<file path="config.mk">
export PLATFORM = ihp-sg13g2
export DESIGN_NAME = clint_timer
export DESIGN_NICKNAME = d
export VERILOG_FILES = /design/src/rtl/clint_timer.sv
export SDC_FILE = /design/constraint.sdc
export NUM_CORES = 1
export LEC_CHECK = 0
export BUFFER_PORTS_ARGS = -buffer_cell sg13g2_buf_4
export CAP_MARGIN = 20
export CORE_MARGIN = 20
export CORE_UTILIZATION = 55
export DETAILED_ROUTE_END_ITERATION = 7
export HOLD_SLACK_MARGIN = 0.1
export PLACE_DENSITY_LB_ADDON = 0.08
export SLEW_MARGIN = 20
export SYNTH_ARGS = -nofsm -noshare
export SYNTH_HDL_FRONTEND = slang
export SYNTH_SLANG_ARGS = --single-unit
export TNS_END_PERCENT = 30
</file>
<file path="constraint.sdc">
create_clock -name clk -period 14.9 [get_ports clk]
set_clock_uncertainty 0.15 [all_clocks]
set_input_delay 2.98 -clock clk [delete_from_list [all_inputs] [get_ports clk]]
set_output_delay 2.98 -clock clk [all_outputs]
set_load 0.01 [all_outputs]
</file>
<file path="src/rtl/clint_timer.sv">
// Machine timer / software-interrupt unit: 64-bit mtime/mtimecmp, msip and an
// mtime high-word snapshot on a single-cycle request/ready register bus.
module clint_timer #(
  parameter int unsigned CLK_DIV = 1
) (
  input  logic        clk,
  input  logic        reset,
  input  logic        bus_req,
  input  logic        bus_we,
  input  logic [4:0]  bus_addr,
  input  logic [31:0] bus_wdata,
  output logic [31:0] bus_rdata,
  output logic        bus_ready,
  output logic        bus_err,
  output logic        timer_irq,
  output logic        soft_irq,
  output logic [63:0] mtime_o
);

  localparam int unsigned PRESC_W = 16;
  localparam logic [PRESC_W-1:0] DIV_LAST = PRESC_W'(CLK_DIV - 1);

  localparam logic [4:0] A_MTIME_LO = 5'h00;
  localparam logic [4:0] A_MTIME_HI = 5'h04;
  localparam logic [4:0] A_CMP_LO   = 5'h08;
  localparam logic [4:0] A_CMP_HI   = 5'h0C;
  localparam logic [4:0] A_MSIP     = 5'h10;
  localparam logic [4:0] A_SNAP_HI  = 5'h14;
  localparam logic [4:0] A_END      = 5'h18;

  logic [PRESC_W-1:0] presc_q, presc_d;
  logic [63:0]        mtime_q, mtime_d;
  logic [63:0]        mtimecmp_q, mtimecmp_d;
  logic               msip_q, msip_d;
  logic [31:0]        snap_hi_q, snap_hi_d;
  logic [31:0]        rdata_q, rdata_d;
  logic               ready_q, ready_d;
  logic               err_q, err_d;
  logic               timer_irq_q, timer_irq_d;

  logic        tick_c;
  logic        addr_bad_c;
  logic        err_c;
  logic        rd_ok_c;
  logic        wr_ok_c;
  logic [31:0] rd_sel_c;

  // Address decode: out-of-range, misaligned, or a write to the read-only snapshot.
  always_comb begin
    tick_c     = (presc_q == DIV_LAST);
    addr_bad_c = (bus_addr >= A_END) || (bus_addr[1:0] != 2'b00);
    err_c      = bus_req && (addr_bad_c || (bus_we && (bus_addr == A_SNAP_HI)));
    rd_ok_c    = bus_req && !bus_we && !addr_bad_c;
    wr_ok_c    = bus_req && bus_we && !err_c;
  end

  always_comb begin
    rd_sel_c = 32'h0;
    case (bus_addr)
      A_MTIME_LO: rd_sel_c = mtime_q[31:0];
      A_MTIME_HI: rd_sel_c = mtime_q[63:32];
      A_CMP_LO:   rd_sel_c = mtimecmp_q[31:0];
      A_CMP_HI:   rd_sel_c = mtimecmp_q[63:32];
      A_MSIP:     rd_sel_c = {31'h0, msip_q};
      A_SNAP_HI:  rd_sel_c = snap_hi_q;
      default:    rd_sel_c = 32'h0;
    endcase
  end

  // Next-state: an mtime write suppresses that cycle's increment for both halves.
  always_comb begin
    presc_d     = tick_c ? '0 : presc_q + PRESC_W'(1);
    mtime_d     = mtime_q;
    mtimecmp_d  = mtimecmp_q;
    msip_d      = msip_q;
    snap_hi_d   = snap_hi_q;
    rdata_d     = 32'h0;
    ready_d     = bus_req;
    err_d       = err_c;
    timer_irq_d = (mtime_q >= mtimecmp_q);

    if (wr_ok_c && (bus_addr == A_MTIME_LO)) begin
      mtime_d[31:0] = bus_wdata;
    end else if (wr_ok_c && (bus_addr == A_MTIME_HI)) begin
      mtime_d[63:32] = bus_wdata;
    end else if (tick_c) begin
      mtime_d = mtime_q + 64'd1;
    end

    if (wr_ok_c && (bus_addr == A_CMP_LO)) mtimecmp_d[31:0]  = bus_wdata;
    if (wr_ok_c && (bus_addr == A_CMP_HI)) mtimecmp_d[63:32] = bus_wdata;
    if (wr_ok_c && (bus_addr == A_MSIP))   msip_d            = bus_wdata[0];

    if (rd_ok_c) begin
      rdata_d = rd_sel_c;
      if (bus_addr == A_MTIME_LO) snap_hi_d = mtime_q[63:32];
    end
  end

  always_ff @(posedge clk or posedge reset) begin
    if (reset) begin
      presc_q     <= '0;
      mtime_q     <= 64'h0;
      mtimecmp_q  <= 64'hFFFF_FFFF_FFFF_FFFF;
      msip_q      <= 1'b0;
      snap_hi_q   <= 32'h0;
      rdata_q     <= 32'h0;
      ready_q     <= 1'b0;
      err_q       <= 1'b0;
      timer_irq_q <= 1'b0;
    end else begin
      presc_q     <= presc_d;
      mtime_q     <= mtime_d;
      mtimecmp_q  <= mtimecmp_d;
      msip_q      <= msip_d;
      snap_hi_q   <= snap_hi_d;
      rdata_q     <= rdata_d;
      ready_q     <= ready_d;
      err_q       <= err_d;
      timer_irq_q <= timer_irq_d;
    end
  end

  assign bus_rdata = rdata_q;
  assign bus_ready = ready_q;
  assign bus_err   = err_q;
  assign timer_irq = timer_irq_q;
  assign soft_irq  = msip_q;
  assign mtime_o   = mtime_q;

endmodule

</file>
=== Yosys cells after proc, flatten, opt, wreduce, memory -nomap -nowiden ===
Index checks and enable logic that the tools add are counted.

* Register bits after elaboration: 212
* Input port bits: 41
* Output and inout port bits: 100
* Word-level logic and storage cells: 53

* Add/subtract/negate cells: 2
* Order comparisons: 2
* Equality and inequality tests: 6
* Multiplexer cells: 7
* Bitwise operators: 1
* Reductions and logical operators: 24

{| class="wikitable"
|+ Operator list
! kind !! count
|-
| one-hot mux 32 bit (6 select lines) || 1
|-
| 2-to-1 mux 32 bit || 4
|-
| adder 64 x 1 -> 64 bit (second input constant) || 1
|-
| >= comparator 64 bit || 1
|-
| 2-to-1 mux 64 bit || 1
|-
| adder 16 x 1 -> 16 bit (second input constant) || 1
|-
| logical NOT 16 bit || 1
|-
| 2-to-1 mux 16 bit || 1
|-
| logical AND 1 bit || 11
|-
| equality test 5 x 4 -> 1 bit (second input constant) || 2
|-
| equality test 5 bit (second input constant) || 2
|-
| AND reduction 2 bit || 3
|-
| nonzero test 2 bit || 3
|-
| equality test 5 x 3 -> 1 bit (second input constant) || 1
|-
| >= comparator 5 bit (second input constant) || 1
|-
| logical NOT 5 bit || 1
|-
| logical NOT 1 bit || 3
|-
| logical OR 1 bit || 2
|-
| inequality test 2 bit (second input constant) || 1
|-
| inverter 1 bit || 1
|}

=== Longest topological paths before layout ===
Gate-level depths: netlist (run 1).

* Depth in word-level cells: 9
* Gate-level depth with buffers: 13
* Gate-level depth less buffers: 8

=== Least setup slack after synthesis (run 1) ===
OpenSTA, ideal clock, no wires.

* Kind: input-to-reg
* From: input bus_addr[3]
* To: register mtime_q[33] (netlist: mtime_o[33])
* Setup time: 127 ps
* Arrival: 4,170 ps
* Data required time: 14,623 ps
* Slack: 10,453 ps
* Stages: 10
* Buffers on the path: 5
* Cells stage by stage: buf_1 nor4_1 buf_1 nand4_1 buf_1 a21o_1 buf_1 buf_1 a21o_1 a22oi_1

* Longest elaborated chain between the ends: 9
* Elaborated cells on any way between the ends: 16
* Classes of those cells: order compare (1); eq/ne (2); mux (1); bitwise (1); reduce/logical (11)

{| class="wikitable"
|+ Ends and longest elaborated chain
! element !! line !! RTL
|-
| start: declaration || 10 || <nowiki>input logic [4:0] bus_addr,</nowiki>
|-
| >= comparator 5 bit or equality test 5 bit (tied branches) || 51, 52 ||
|-
| logical OR 1 bit or logical AND 1 bit (tied branches) || 51, 52 ||
|-
| logical OR 1 bit || 52 || <nowiki>err_c = bus_req && (addr_bad_c || (bus_we && (bus_addr == A_SNAP_HI)));</nowiki>
|-
| logical AND 1 bit || 52 ||
|-
| logical NOT 1 bit || 54 || <nowiki>wr_ok_c = bus_req && bus_we && !err_c;</nowiki>
|-
| logical AND 1 bit || 54 ||
|-
| logical AND 1 bit (on tied branches) || 84, 82 ||
|-
| nonzero test 2 bit (no source line) or inverter 1 bit (tied branches) || - ||
|-
| AND reduction 2 bit (no source line) || - ||
|-
| end signal: assignment || 113 || <nowiki>mtime_q <= mtime_d;</nowiki>
|-
| end: declaration || 32 || <nowiki>logic [63:0] mtime_q, mtime_d;</nowiki>
|}

Several ways; a longest one is shown, not always the timed one.
A chain may end at the register's enable or synchronous reset.

=== Final worst setup path (run 1) ===
* From: input bus_addr[0]
* To: register mtime_q[45] (netlist: mtime_o[45])

* Longest elaborated chain between the ends: 9
* Elaborated cells on any way between the ends: 17
* Classes of those cells: order compare (1); eq/ne (2); mux (1); bitwise (1); reduce/logical (12)

{| class="wikitable"
|+ Ends and longest elaborated chain
! element !! line !! RTL
|-
| >= comparator 5 bit, or another cell as far along || 51 || <nowiki>addr_bad_c = (bus_addr >= A_END) || (bus_addr[1:0] != 2'b00);</nowiki>
|-
| logical OR 1 bit or logical AND 1 bit (tied branches) || 51, 52 ||
|-
| logical OR 1 bit || 52 ||
|-
| logical AND 1 bit || 52 ||
|-
| logical NOT 1 bit || 54 ||
|-
| logical AND 1 bit || 54 ||
|-
| logical AND 1 bit (on tied branches) || 84, 82 ||
|-
| nonzero test 2 bit (no source line) or inverter 1 bit (tied branches) || - ||
|-
| AND reduction 2 bit (no source line) || - ||
|}

Several ways; a longest one is shown, not always the timed one.

==> results of run 1 <==
[cells in the mapped netlist, types with 9 or more instances]
| cell | count | share of area [%] |
|---|---|---|
| o21ai_1 | 223 | 9.0 |
| dfrbpq_1 | 212 | 46 |
| nand2_1 | 183 | 5.9 |
| buf_1 | 142 | 4.6 |
| nor2_1 | 124 | 4.0 |
| a21oi_1 | 121 | 4.9 |
| a22oi_1 | 69 | 3.3 |
| mux2_1 | 55 | 4.5 |
| inv_1 | 51 | 1.2 |
| nand3_1 | 38 | 1.5 |
| nand2b_1 | 33 | 1.3 |
| xnor2_1 | 29 | 1.9 |
| nor3_1 | 27 | 1.1 |
| and2_1 | 25 | 1.0 |
| nand4_1 | 25 | 1.2 |
| nor4_1 | 21 | 1.0 |
| a21o_1 | 19 | 1.1 |
| xor2_1 | 19 | 1.2 |
| a221oi_1 | 12 | 0.78 |
| buf_2 | 12 | 0.49 |
| or2_1 | 9 | 0.36 |
[power breakdown]
group	total, mW	internal, mW	switching [mW]
logic	0.276	0.124	0.152
registers	0.926	0.860	0.0652
clock network	0.464	0.296	0.167
total	1.67	1.28	0.384
[layout make-up]
class                   instances  area, um^2  area share (%)
repair buffers                303        3215           12.53
clock buffers                  33        1388           5.408
flip-flops and latches        212       10390           40.47
clock inverters                 1       10.89         0.04242
multi-input cells            1067       10390           40.47
inverters                      51       277.6           1.082
[logic make-up after synthesis]
group                     Yosys count  synth area share [%]
xor gates and xnor gates           48                 3.111
DFF                               212                 46.37
and+or+nand+nor                   520                 19.67
buffers and inverters             215                 7.259
AOI/OAI and AO/OA                 444                 19.13
muxes                              55                 4.456
[registers in the layout, indices dropped and copies added (netlist names)]
register / count
mtime_o: 64
bus_err: 1
timer_irq: 1
bus_rdata: 32
snap_hi_q: 32
presc_q: 16
mtimecmp_q: 64
bus_ready: 1
soft_irq: 1
[per-stage QoR]
stage,cells,power [mW]
finish,1667,1.666
global route,1667,1.723
CTS,1667,1.664
detailed placement,1633,1.205
global placement,1633,1.197
floorplan,1494,1.105
[routing by layer]
layer	track usage (%)	vias to the layer above	routed length, um
Metal5	0	-	26
Metal2	27.45	5292	25350
Metal4	0.2017	4	1997
Metal1	-	5675	-
Metal3	20.49	352	25920
[cells in the final DEF, fill, tap and decap left out, drive strengths merged, types with 2 or more instances in the layout]
master | Yosys | layout
and4 | 7 | 7
or2 | 9 | 9
nor2 | 124 | 124
a21o | 19 | 19
nand2b | 33 | 33
a221oi | 12 | 12
xor2 | 19 | 19
nand2 | 183 | 183
nor3 | 28 | 28
nor2b | 3 | 3
or3 | 2 | 2
nand3 | 38 | 38
and2 | 25 | 25
a21oi | 121 | 121
mux2 | 55 | 55
a22oi | 69 | 69
dfrbpq | 212 | 212
nand4 | 25 | 25
buf | 164 | 336
or4 | 6 | 6
nor4 | 23 | 23
xnor2 | 29 | 29
o21ai | 223 | 223
and3 | 13 | 13
inv | 51 | 52
[worst max-delay path by stage]
stage	start	to	slack, ns
2_1_floorplan	reset	bus_err	7.97
3_3_place_gp	bus_addr[0]	mtime_o[45]	9.57
3_5_place_dp	bus_addr[0]	mtime_o[45]	9.46
4_1_cts	bus_addr[0]	mtime_o[45]	9.77
5_1_grt	bus_addr[0]	mtime_o[45]	9.46
6_report	bus_addr[0]	mtime_o[45]	9.67
==> results_dict.tcl, run 1 <==
set metrics [dict create \
    critical_path_peak_fanout 8 \
    core-area_um2 39630 \
    hold_class "flop to flop" \
    cp_cell_sequence "buf_4, nor4_1, buf_1, nand4_1, a21oi_1, buf_1, buf_1, buf_1, nor2_1, nor4_1" \
    gp_congestion 0.5180 \
    path_depth 10 \
    cts_buffers 32 \
    start_util_pct 56.52 \
    rsz0062_at_grt "no" \
    antenna_cells 0 \
    drt-initial-drc-count 813 \
    synth_cell_types 32 \
    slew_headroom_pct 73.22 \
    worst_path_max_delay_cell "a21oi_1" \
    maxCapViolCount 0 \
    rrSetupSlack_ns 11.72 \
    die_h_um 241.8 \
    cpLargestDelayFamily "simple AND/OR/NAND/NOR gates" \
    drt.antenna.violating_nets 0 \
    cts_resized 0 \
    finalHoldViolCount 0 \
    status "completed" \
    hpwlAfterDp_um 42720 \
    cts_tree "built" \
    regToRegEndpoint "mtime_o[56]" \
    holdBufCountCts 0 \
    min_from "presc_q[15]" \
    fin_crit_sh_pct 35.10 \
    layout.nets 1708 \
    grt_max_degree 9 \
    fill_cells 1997 \
    critPathMostFrequentCell "buf_1" \
    totalNegativeSetupSlack_ns 0 \
    cp.required_ns 14.91 \
    grt_pass1_vias 11037 \
    r2r-start "mtime_o[1]" \
    post-route-min-period_ns 5.229 \
    drive_gt1_share_pct 10.98 \
    crit_buf_inv 5 \
    hold_end "presc_q[15]" \
    cp-start-kind "primary input" \
    ff2ff_path_depth 10 \
    taps 0 \
    slowest_delay_ns 0.40 \
    clock-sinks 212 \
    h-tree-depth 2 \
    critical_path_class "primary input to flop" \
    wl_um 53290 \
    rows 52 \
    syn_to_final_growth_pct 14.58 \
    setup_violations 0 \
    ir_drop_uv 1077 \
    place_ws_ns 9.463 \
    syn_avg_cell_area_um2 14.99 \
    synth_cells 1494 \
    cts.path.max_buffers 3 \
    powerDensity_nw_per_um2 64.91 \
    slew_violations 0 \
    arrival_ns 5.24 \
    netlist_area_um2 22400 \
    postCtsSetupBuffers 0 \
    clk_latency_ns 0.31 \
    endpoint_kind "flop" \
    design_area_um2 25660 \
    ios 141 \
    max_freq_mhz 191.2 \
    syn-num-nets 1535 \
    grt-ovfl-total 0 \
    dr.pass1.iters 5 \
    dieArea_um2 58470 \
    antenna_found_initial 0 \
    drc 0 \
    setup_slack_ns 9.671 \
    die_x_um 241.8 \
    cts_root_buffer "buf_8" \
    clk_pin_slew_worst_paths_ns 0.03 \
    utilization_pct 64.77 \
    dpl-instance-area_um2 24270 \
    yosys_warnings 1 \
    grt_pass1_wl_um 80410 \
    fanout_violations 0 \
    wl_per_cell_um 31.97 \
    min_path_cells 1 \
    synth_flop_cell "dfrbpq_1" \
    via_per_inst 6.792 \
    port_buffers 140 \
    worst_pin_slew_ns 0.6715 \
    grt_use_total_pct 11.86 \
    p_leak_nw 1034 \
    num_vias 11323 \
    hold_ws_ns 0.1429 \
    yosysSeqAreaShare_pct 46.37 \
    synth_seq_cells 212 \
]
No activity file was read; power rests on OpenSTA's default activity.
==> run 2, diff against run 1 <==
clock period = 5.4 ns   (was 14.9 ns; I/O delays follow)
==> results_dict.tcl, run 2 (same netlist as run 1, synthesis figures left out) <==
set metrics [dict create \
    status "completed" \
    setup_violations 0 \
    wl_per_cell_um 31.53 \
    critical_path_peak_fanout 8 \
    p_leak_nw 1034 \
    drc 0 \
    slowest_delay_ns 0.41 \
    setup_slack_ns 2.220 \
    clk_latency_ns 0.31 \
    cts_buffers 32 \
    slew_headroom_pct 62.13 \
    grt-ovfl-total 0 \
    dr.pass1.iters 4 \
    die_h_um 241.8 \
    grt_max_degree 9 \
    postCtsSetupBuffers 0 \
    layout_commonest_cell "o21ai_1" \
    cpLargestDelayFamily "buffers and inverters" \
    total_power_mw 4.602 \
    totalNegativeSetupSlack_ns 0 \
    rsz0062_at_grt "no" \
    ios 141 \
    cts_tree "built" \
    holdBufCountCts 0 \
    layout.nets 1718 \
    dieArea_um2 58470 \
    grt_pass1_vias 11192 \
    drive_gt1_share_pct 10.91 \
    arrival_ns 3.20 \
    cp.required_ns 5.42 \
    core-area_um2 39630 \
    drt.antenna.violating_nets 0 \
    gp_congestion 0.5215 \
    cts_resized 0 \
    worst_pin_slew_ns 0.9495 \
    post-route-min-period_ns 3.180 \
    syn_to_final_growth_pct 14.90 \
    fin_cells 1677 \
    clock-sinks 212 \
    clk_pin_slew_worst_paths_ns 0.03 \
    maxCapViolCount 0 \
    finalHoldViolCount 0 \
    slew_violations 0 \
    cp-start-kind "primary input" \
    place_ws_ns 1.912 \
    antenna_found_initial 0 \
    drt-initial-drc-count 844 \
    placedCellCount 1643 \
    start_util_pct 56.52 \
    h-tree-depth 2 \
    taps 0 \
    cts.path.max_buffers 3 \
    mostFrequentLayoutCells "o21ai_1, dfrbpq_1, nand2_1" \
    utilization_pct 64.95 \
    port_buffers 140 \
    critical_path_class "primary input to flop" \
    num_vias 11327 \
    critPathMostFrequentCell "buf_1" \
    max_freq_mhz 314.5 \
    fanout_violations 0 \
    hold_class "flop to flop" \
    worst_path_max_delay_cell "nor4_1" \
    rows 52 \
    endpoint_kind "flop" \
    via_per_inst 6.754 \
    grt_use_total_pct 11.73 \
    crit_buf_inv 6 \
    ir_drop_uv 4806 \
    die_x_um 241.8 \
    antenna_cells 0 \
    powerDensity_nw_per_um2 178.8 \
    fin_crit_sh_pct 58.89 \
    wl_um 52870 \
    grt_pass1_wl_um 79750 \
    cts_root_buffer "buf_8" \
    cp_cell_sequence "buf_4, nor4_1, nand2_1, a21oi_1, buf_1, buf_1, buf_1, buf_1, buf_1, nand2b_1, a22oi_1" \
    hpwlAfterDp_um 42530 \
]
-- run 2: cell count changes in the layout (fill, tap and decap cells not counted) --
cell,change
buf_1,+10
-- run 2: through the flow --
stage               hold slack, ns  cell area (um^2)
finish                      0.1408             25740
CTS                         0.1421             25740
floorplan                   0.1100             22400
global route                0.1577             25740
global placement            0.1261             24340
detailed placement          0.1372             24340
-- run 2: worst paths after layout --
kind | from | to | slack [ns] | cells after the start
worst max-delay path | bus_addr[0] | mtime_o[4] | 2.22 | 11
worst min-delay path | presc_q[14] | presc_q[14] | 0.14 | 1
worst max register to register | mtime_o[0] | mtime_o[57] | 2.31 | 9
worst min register to register | presc_q[14] | presc_q[14] | 0.14 | 1
max in group asynchronous | reset | snap_hi_q[12] | 2.88 | 7
min in group asynchronous | reset | mtimecmp_q[60] | 0.97 | 2
-- run 2: report_power, final --
group	internal, mW	switching (mW)	total, mW
Combinational	0.342	0.423	0.766
Clock	0.818	0.467	1.29
Sequential	2.37	0.176	2.55
Total	3.53	1.07	4.60
-- run 2: layout make-up --
| type | count | area, um^2 |
|---|---|---|
| inverter | 51 | 277.6 |
| multi-input combinational | 1067 | 10390 |
| timing repair buffer | 313 | 3288 |
| clock inverter | 1 | 10.89 |
| sequential | 212 | 10390 |
| clock buffer | 33 | 1388 |
| fill | 1998 | 13890 |
-- run 2: layer usage --
layer	share of wire (%)	global-route usage (%)	wire length (um)	vias to the layer above
Metal4	3.2	0.1718	1672	2
Metal1	-	-	-	5682
Metal3	49	20.60	25870	328
Metal2	48	26.74	25330	5315
Metal5	0.015	0	8	-
